[src/rtl/pq_access_arbiter_pkg.sv]
// Shared types and helpers for the P/Q access arbiter: state encoding,
// payload width and word parity.
package pq_pkg;

  localparam int DATA_W = 7;

  localparam logic [2:0] S_IDLE  = 3'd0;
  localparam logic [2:0] S_GRANT = 3'd1;
  localparam logic [2:0] S_CHECK = 3'd2;
  localparam logic [2:0] S_WRITE = 3'd3;
  localparam logic [2:0] S_RESP  = 3'd4;

  typedef enum logic [2:0] {
    ST_IDLE  = S_IDLE,
    ST_GRANT = S_GRANT,
    ST_CHECK = S_CHECK,
    ST_WRITE = S_WRITE,
    ST_RESP  = S_RESP
  } state_t;

  // 1 means odd parity over the whole word, i.e. a rejected word
  function automatic logic parity(input logic [DATA_W:0] word);
    return ^word;
  endfunction

endpackage

[src/rtl/pq_access_arbiter_if.sv]
// Requester-facing bus of the P/Q access arbiter: two request/data pairs,
// grants, response flags and the shared P/Q register contents.
interface pq_access_arbiter_if;
  import pq_pkg::*;

  logic              reqA;
  logic              reqB;
  logic [DATA_W:0]   dataA;
  logic [DATA_W:0]   dataB;
  logic              grantA;
  logic              grantB;
  logic              ack;
  logic              err;
  logic [DATA_W-1:0] dataP;
  logic [DATA_W-1:0] dataQ;
  logic              nextIsQ;

  modport master (
    output reqA, reqB, dataA, dataB,
    input  grantA, grantB, ack, err, dataP, dataQ, nextIsQ
  );

  modport slave (
    input  reqA, reqB, dataA, dataB,
    output grantA, grantB, ack, err, dataP, dataQ, nextIsQ
  );

endinterface

[src/rtl/pq_access_arbiter_register.sv]
// Enable register with asynchronous active-low clear, used for P and Q.
module pq_register
  import pq_pkg::*;
#(
  parameter int DATA_W = pq_pkg::DATA_W
) (
  input  logic              clock,
  input  logic              reset_n,
  input  logic              en,
  input  logic [DATA_W-1:0] d,
  output logic [DATA_W-1:0] q
);

  always_ff @(posedge clock or negedge reset_n) begin
    if (!reset_n) begin
      q <= '0;
    end else if (en) begin
      q <= d;
    end
  end

endmodule

[src/rtl/pq_access_arbiter.sv]
// Round-robin arbiter giving requesters A and B four-phase access to the
// alternating P/Q register pair, with parity check on each captured word.
module pq_access_arbiter
  import pq_pkg::*;
(
  input  logic                 clock,
  input  logic                 reset_n,
  pq_access_arbiter_if.slave   bus
);

  state_t            state;
  logic              last_b;
  logic              next_is_q;
  logic              grant_a;
  logic              grant_b;
  logic              ack_r;
  logic              err_r;
  logic [DATA_W:0]   cap_reg;
  logic              granted_req;
  logic              en_p;
  logic              en_q;
  logic [DATA_W-1:0] data_p;
  logic [DATA_W-1:0] data_q;

  assign granted_req = grant_a ? bus.reqA : bus.reqB;
  assign en_p        = (state == ST_WRITE) && !next_is_q;
  assign en_q        = (state == ST_WRITE) &&  next_is_q;

  // On a tie A wins unless A was the last requester served
  always_ff @(posedge clock or negedge reset_n) begin
    if (!reset_n) begin
      state     <= ST_IDLE;
      last_b    <= 1'b1;
      next_is_q <= 1'b0;
      grant_a   <= 1'b0;
      grant_b   <= 1'b0;
      ack_r     <= 1'b0;
      err_r     <= 1'b0;
      cap_reg   <= '0;
    end else begin
      case (state)
        ST_IDLE: begin
          if (bus.reqA && (!bus.reqB || last_b)) begin
            grant_a <= 1'b1;
            state   <= ST_GRANT;
          end else if (bus.reqB) begin
            grant_b <= 1'b1;
            state   <= ST_GRANT;
          end
        end
        ST_GRANT: begin
          cap_reg <= grant_a ? bus.dataA : bus.dataB;
          last_b  <= grant_b;
          state   <= ST_CHECK;
        end
        ST_CHECK: begin
          if (parity(cap_reg)) begin
            err_r <= 1'b1;
            state <= ST_RESP;
          end else begin
            state <= ST_WRITE;
          end
        end
        ST_WRITE: begin
          next_is_q <= !next_is_q;
          ack_r     <= 1'b1;
          state     <= ST_RESP;
        end
        ST_RESP: begin
          if (!granted_req) begin
            grant_a <= 1'b0;
            grant_b <= 1'b0;
            ack_r   <= 1'b0;
            err_r   <= 1'b0;
            state   <= ST_IDLE;
          end
        end
        default: state <= ST_IDLE;
      endcase
    end
  end

  pq_register #(.DATA_W(DATA_W)) u_reg_p (
    .clock   (clock),
    .reset_n (reset_n),
    .en      (en_p),
    .d       (cap_reg[DATA_W:1]),
    .q       (data_p)
  );

  pq_register #(.DATA_W(DATA_W)) u_reg_q (
    .clock   (clock),
    .reset_n (reset_n),
    .en      (en_q),
    .d       (cap_reg[DATA_W:1]),
    .q       (data_q)
  );

  assign bus.grantA  = grant_a;
  assign bus.grantB  = grant_b;
  assign bus.ack     = ack_r;
  assign bus.err     = err_r;
  assign bus.dataP   = data_p;
  assign bus.dataQ   = data_q;
  assign bus.nextIsQ = next_is_q;

endmodule

[src/flat_wrapper.sv]
// flat-port wrapper written by rule: the top's interface ports become plain ports
module pq_access_arbiter_flat import pq_pkg::*;
  (clock, reset_n, bus_reqA, bus_reqB, bus_dataA, bus_dataB, bus_grantA, bus_grantB, bus_ack, bus_err, bus_dataP, bus_dataQ, bus_nextIsQ);
  pq_access_arbiter_if bus_i ();
  input  logic clock;
  input  logic reset_n;
  input wire logic [$bits(bus_i.reqA)-1:0] bus_reqA;
  input wire logic [$bits(bus_i.reqB)-1:0] bus_reqB;
  input wire logic [$bits(bus_i.dataA)-1:0] bus_dataA;
  input wire logic [$bits(bus_i.dataB)-1:0] bus_dataB;
  output wire logic [$bits(bus_i.grantA)-1:0] bus_grantA;
  output wire logic [$bits(bus_i.grantB)-1:0] bus_grantB;
  output wire logic [$bits(bus_i.ack)-1:0] bus_ack;
  output wire logic [$bits(bus_i.err)-1:0] bus_err;
  output wire logic [$bits(bus_i.dataP)-1:0] bus_dataP;
  output wire logic [$bits(bus_i.dataQ)-1:0] bus_dataQ;
  output wire logic [$bits(bus_i.nextIsQ)-1:0] bus_nextIsQ;
  assign bus_i.reqA = bus_reqA;
  assign bus_i.reqB = bus_reqB;
  assign bus_i.dataA = bus_dataA;
  assign bus_i.dataB = bus_dataB;
  assign bus_grantA = bus_i.grantA;
  assign bus_grantB = bus_i.grantB;
  assign bus_ack = bus_i.ack;
  assign bus_err = bus_i.err;
  assign bus_dataP = bus_i.dataP;
  assign bus_dataQ = bus_i.dataQ;
  assign bus_nextIsQ = bus_i.nextIsQ;
  pq_access_arbiter u_core (.clock(clock), .reset_n(reset_n), .bus(bus_i));
endmodule
[config.mk]
export PLATFORM = ihp-sg13g2
export DESIGN_NAME = pq_access_arbiter_flat
export DESIGN_NICKNAME = d
export VERILOG_FILES = /design/src/rtl/pq_access_arbiter_pkg.sv /design/src/rtl/pq_access_arbiter_if.sv /design/src/rtl/pq_access_arbiter_register.sv /design/src/rtl/pq_access_arbiter.sv /design/src/flat_wrapper.sv
export SDC_FILE = /design/constraint.sdc
export NUM_CORES = 1
export LEC_CHECK = 0
export BUFFER_PORTS_ARGS = -buffer_cell sg13g2_buf_2
export CAP_MARGIN = 30
export CORE_MARGIN = 17
export CORE_UTILIZATION = 23
export CTS_BUF_LIST = sg13g2_buf_16
export DETAILED_ROUTE_END_ITERATION = 16
export HOLD_SLACK_MARGIN = 0.1
export PLACE_DENSITY = 0.45
export SLEW_MARGIN = 0
export SYNTH_ARGS = -nofsm -noshare
export SYNTH_HDL_FRONTEND = slang
export SYNTH_SLANG_ARGS = --single-unit
[constraint.sdc]
create_clock -name clock -period 1.81 [get_ports clock]
set_input_delay 0.0905 -clock clock [delete_from_list [all_inputs] [get_ports clock]]
set_output_delay 0.0905 -clock clock [all_outputs]
set_load 0.05 [all_outputs]
==> results by group, run 1 <==
Drt
  • Routed wl Metal3: 2.610 mm
  • Final WL: 4.692 mm
  • Routed len/inst: 26.36 um
  • DRT Pass-1 Iters: 4
  • Via density: 5.764
  • Detail Route Antenna Nets: 0
  • DR vias: 1,026
  • Initial detailed-routing violation count: 56
  • DR WL Metal4: 15 um
  • Metal2 wire length: 2.066 mm
  • DRC violations left: 0

STA
  • Slew Viols, Final: 0
  • Final hold violations: 0
  • Crit path time final: 1.052 ns
  • Max-fanout violation count: 0
  • Worst Skew: 0.002072 ns
  • Actual slew at the worst max-slew pin: 0.2315 ns
  • Final period utilization: 58.14%
  • Post-route setup TNS: 0 ns
  • Setup slack after layout: 0.7577 ns
  • RSZ-0062 raised after global routing: no
  • Max Clk Rate: 950.3 MHz
  • Worst rel slew slack: 90.77%
  • Final-report setup violation count: 0

Synthesis
  • Yosys warnings: 1
  • Seq cells post-synth: 31
  • Most numerous cell in the Yosys netlist: dfrbpq_1
  • Syn nets: 146
  • Count of cell types in the netlist: 21
  • Synth top area cells: dfrbpq_1 (60%), mux2_1 (11%), a21oi_1 (7.5%)
  • Yosys top cell by area: dfrbpq_1
  • Synth Instances: 126
  • Seq/Total Area, Yosys: 59.70%
  • Synth top area share: 59.70%
  • Post-Syn Area: 2544 um2
  • Primary FF master, synth: dfrbpq_1
  • Top cells by count, synth: dfrbpq_1 (31), a21oi_1 (21), mux2_1 (15)
  • Avg Cell Area, Syn: 20.19 um2

Setup path
  • Critical R2R Launch: u_core.state[1]
  • Worst R2R Setup Slack: 0.76 ns
  • Critical Path Start: u_core.state[1]
  • Arrival time of the worst setup path: 1.09 ns
  • Largest fanout on the critical path: 7
  • Reg-to-reg endpoint: u_core.u_reg_q.q[3]
  • CP Launch Type: flop
  • Crit. End Element: flop
  • Slowest stage cell, crit path: dfrbpq_1
  • Critical Path RT: 1.85 ns
  • Largest stage delay on the critical path: 0.24 ns
  • CP cell instances: nand2b_1 > or2_1 > nor2_2 > mux2_1
  • R2R depth: 4
  • Setup Crit Path Kind: reg -> reg

Global routing
  • First-pass GRT wire length: 7.495 mm
  • Vias in the first global route: 1,159
  • GRT Util Overall: 3.718%
  • Initial antenna violation count: 0
  • Largest net degree at the start of global routing: 9
  • Grt ovf: 0

Finish
  • Largest register FFs: 8
  • Layout net count: 199
  • Share of layout cells above drive strength 1: 28.09%
  • Layout area overhead: 30.31%
  • Antenna Cells: 0
  • Final instance area: 3315 um2
  • Final Core Density: 31.04%

Clock network
  • CTS Buf Count: 9
  • Clock slew at reported path FFs: 0.02 ns
  • Worst skew pair latency: 0.16 ns
  • H-tree depth: 3
  • CTS tree: done
  • Deepest clock path buffer count: 2
  • CTS resizes: 0
  • Clock sinks: 31
  • Clock root buffer: buf_16
  • CTS Hold Bufs: 0
  • Post-CTS Setup Bufs: 0

Floorplanning
  • Tapcell count: 0
  • Die width: 139.2 um
  • Die area: 19,370 um2
  • Initial core utilization: 23.82%
  • Core footprint: 10,680 um2
  • I/O pins: 39
  • Die H: 139.2 um
  • FP Rows: 27

Worst hold path
  • Hold Crit Endpoint: u_core.bus.grantB
  • Worst Hold Class: in -> reg
  • Hold Path Cell Cnt: 3
  • Worst Hold Launch: bus_reqB

Power
  • Leakage power: 481.2 nW
  • Pwr Density: 1099 nW/um2
  • Maximum vdd ir drop: 3.209 mV

Place
  • Input/output buffers: 38
  • RD Place Congestion: 0.5400
  • Area after DPL: 2901 um2
  • Half-perimeter wire length after placement: 3.718 mm
  • Dpl ws: 0.7406 ns

Flow run
  • MaxCap Viol Count: 0

Status
  • Status: finished clean
where the power goes:
group	switching, mW	internal (mW)	total [mW]
Clock	0.241	0.721	0.963
Combinational	0.708	0.429	1.14
Sequential	0.163	1.38	1.55
metrics by stage:
stage	total power, mW	hold slack, ns	std cells
after floorplan	2.373	0.1875	126
after global placement	2.699	0.2793	168
after detailed placement	2.702	0.2850	168
after CTS	3.686	0.1402	178
after global routing	3.840	0.1602	178
final	3.644	0.1457	178
cells in the final DEF (no fill, tap or decap):
| master | n |
|---|---|
| inv_1 | 7 |
| nor2_2 | 2 |
| nor3_1 | 2 |
| buf_16 | 9 |
| nor3_2 | 1 |
| nand2b_1 | 4 |
| nand3_1 | 1 |
| mux2_1 | 15 |
| nand2_1 | 1 |
| nor2b_1 | 8 |
| xor2_1 | 1 |
| nor2_1 | 11 |
| o21ai_1 | 6 |
| dfrbpq_1 | 31 |
| xnor2_1 | 8 |
| buf_1 | 8 |
| or2_1 | 2 |
| buf_2 | 38 |
| nand4_1 | 1 |
| a21oi_1 | 21 |
| and2_1 | 1 |
layout make-up:
type                    count  area, um2
inverters                   6      32.66
flip-flops and latches     31       1519
repair buffers             46      402.8
clock buffers               9      408.2
clock inverters             1      5.443
multi-input cells          85      947.1
fillers                   712       7365
per-layer routing:
layer | GRT usage [%] | vias up | share of wire, %
Metal1 | - | 557 | -
Metal2 | 7.572 | 465 | 44
Metal3 | 7.272 | 4 | 56
Metal4 | 0 | 0 | 0.32
Metal5 | 0 | - | 0
kinds of logic (layout without fill, tap and decap cells):
group / count (synthesis) / after routing / synth area share, %
multiplexers: 15 / 15 / 10.70
AO/OA/AOI/OAI: 27 / 27 / 9.629
flip-flops: 31 / 31 / 59.70
buffers and inverters: 10 / 62 / 3.067
AND/OR/NAND/NOR: 34 / 34 / 11.77
XOR/XNOR: 9 / 9 / 5.136
worst max-delay path: cells and delay by family (launching register included):
family           cells  cell delay (ns)
AND/OR/NAND/NOR      3             0.49
flip-flops           1             0.24
multiplexers         1             0.21
worst max path at each step:
stage / end / slack [ns] / depth (start not counted)
floorplan: u_core.bus.err / 0.74 / 5
global placement: u_core.u_reg_q.q[3] / 0.77 / 4
detailed placement: u_core.u_reg_q.q[3] / 0.74 / 4
CTS: u_core.u_reg_q.q[3] / 0.74 / 4
global route: u_core.u_reg_q.q[3] / 0.63 / 4
finish: u_core.u_reg_q.q[3] / 0.76 / 4
Power figures use the tool's default switching activity.
==> run 2: changes to the inputs <==
--- a/config.mk
+++ b/config.mk
@@ -12,7 +12,7 @@
 export CTS_BUF_LIST = sg13g2_buf_16
 export DETAILED_ROUTE_END_ITERATION = 16
 export HOLD_SLACK_MARGIN = 0.1
-export PLACE_DENSITY = 0.45
+export PLACE_DENSITY = 0.46
 export SLEW_MARGIN = 0
 export SYNTH_ARGS = -nofsm -noshare
 export SYNTH_HDL_FRONTEND = slang
==> constraint.sdc (replaced) <==
create_clock -name clock -period 0.8 [get_ports clock]
set_input_delay 0.04 -clock clock [delete_from_list [all_inputs] [get_ports clock]]
set_output_delay 0.04 -clock clock [all_outputs]
set_load 0.05 [all_outputs]
==> run 2 against run 1 <==
  * Combinational power grew to 2.8 times the previous value
  * Register-to-register slack lost 0.80 ns
  * Die area is the same
  * Clock skew grew 0.00070 ns
  * Non-clock buffer count grew 30
  * Clock-buffer cell count is the same
  * The flow now finishes with violations (negative setup slack)
  * Sequential power grew 120%
  * Fmax grew 26%
  * Utilization grew 4.3 points
  * Highest routed layer is now Metal3
  * Cell area grew 14%
  * Routed wire length grew 10%
==> results by group, run 2 (synthesis results as in run 1) <==
Place
  • Input/output buffers: 38
  • Dpl ws: -0.04900 ns
  • Half-perimeter wire length after placement: 3.996 mm
  • RD Place Congestion: 0.5210

STA
  • Setup slack after layout: -0.03845 ns
  • Worst rel slew slack: 91.69%
  • Actual slew at the worst max-slew pin: 0.2084 ns
  • Slew Viols, Final: 0
  • Worst Skew: 0.002768 ns
  • Post-route setup TNS: -0.5115 ns
  • RSZ-0062 raised after global routing: yes
  • Final hold violations: 0
  • Crit path time final: 0.8384 ns
  • Max Clk Rate: 1193 MHz
  • Max-fanout violation count: 0
  • Final-report setup violation count: 17
  • Final period utilization: 104.8%

Floorplanning
  • Die width: 139.2 um
  • FP Rows: 27
  • Tapcell count: 0
  • Core footprint: 10,680 um2
  • Die area: 19,370 um2
  • I/O pins: 39
  • Die H: 139.2 um
  • Initial core utilization: 23.82%

Status
  • Failing checks: negative setup slack
  • Status: complete, but fails checks

Global routing
  • Largest net degree at the start of global routing: 9
  • Grt ovf: 0
  • Initial antenna violation count: 0
  • Vias in the first global route: 1,267
  • GR peak layer: Metal2
  • Metal2 usage: 8.197%
  • GRT Util Overall: 3.832%
  • Metal4 usage: 0%
  • First-pass GRT wire length: 7.898 mm
  • Metal3 usage: 7.200%

Clock network
  • H-tree depth: 3
  • Clock sinks: 31
  • CTS tree: done
  • Deepest clock path buffer count: 2
  • Worst skew pair latency: 0.16 ns
  • CTS Buf Count: 9
  • Clock root buffer: buf_16
  • Clock slew at reported path FFs: 0.02 ns

Power
  • Leakage power: 456.5 nW
  • Maximum vdd ir drop: 13.47 mV
  • Pwr Density: 2346 nW/um2

Finish
  • Layout area overhead: 48.22%
  • Antenna Cells: 0
  • Most frequent cells in the layout: buf_2 (43), dfrbpq_1 (26), buf_1 (23)
  • Share of layout cells above drive strength 1: 35.51%
  • Largest register FFs: 8
  • Most common cell after layout, fill and taps aside: buf_2
  • Layout net count: 229
  • Final Core Density: 35.30%

Drt
  • Detail Route Antenna Nets: 0
  • DRT Pass-1 Iters: 3
  • Final WL: 5.182 mm
  • DRC violations left: 0
  • DR vias: 1,112
  • Via density: 5.196
  • Initial detailed-routing violation count: 56
  • Routed len/inst: 24.21 um

Setup path
  • CP cell instances: nand2b_1 > or2_1 > nor2_2 > buf_8 > mux2_1
  • Largest fanout on the critical path: 7
  • Slowest stage cell, crit path: dfrbpq_2
  • Critical Path RT: 0.84 ns
  • Arrival time of the worst setup path: 0.88 ns
  • Setup Crit Path Kind: reg -> reg
  • CP Launch Type: flop
  • Crit. End Element: flop
  • Largest stage delay on the critical path: 0.17 ns

Flow run
  • MaxCap Viol Count: 0

Worst hold path
  • Worst Hold Class: in -> reg
==> run 2: stage by stage <==
stage	cell area (um2)	hold WS (ns)	total power, mW	cells
final	3770	0.1044	8.845	214
after global routing	3770	0.1161	9.278	214
after CTS	3672	0.1019	8.725	211
after detailed placement	3184	0.2549	6.426	192
after global placement	3184	0.2662	6.443	192
after floorplan	2566	0.1370	5.401	126
==> run 2: area by class of cell <==
cell class              instances  area [um2]
flip-flops and latches         31        1528
clock inverters                 7       38.10
inverters                       6       34.47
fillers                       710        6909
multi-input cells              85       983.4
clock buffers                   9       408.2
repair buffers                 76       778.4
==> run 2: critical path, delay by kind of cell, from the launching register on <==
kind	cells	cell delay [ns]
mux	1	0.15
buf+inv	1	0.10
simple gates	3	0.29
flops	1	0.17
==> run 2: routing by layer <==
metal | routed length [um] | part of all wire, %
Metal5 | 0 | 0
Metal4 | 0 | 0
Metal3 | 2654 | 51
Metal2 | 2527 | 49
==> run 2: final timing paths <==
kind,from,to,slack [ns],depth (start not counted)
min in group asynchronous,reset_n,u_core.u_reg_q.q[4],0.13,1
min reg2reg,u_core.bus.ack,u_core.bus.ack,0.30,2
min,bus_dataA[4],u_core.cap_reg[4],0.10,3
max,u_core.state[2],u_core.u_reg_p.q[4],-0.04,5
max reg2reg,u_core.state[2],u_core.u_reg_p.q[4],-0.04,5
max in group asynchronous,reset_n,u_core.u_reg_p.q[1],0.39,2
==> run 2: what timing repair did <==
action,in CTS,in global routing
hold endpoints to repair,2,0
setup endpoints to repair,27,30
setup buffers,1,4
hold buffers,2,0
pin swaps,2,9
gates cloned,0,0
resized for setup,1,12
==> run 2: where the power goes <==
group	switching (mW)	internal (mW)	total (mW)
sequential	0.275	3.14	3.42
clock	0.588	1.66	2.24
combinational	1.81	1.37	3.18
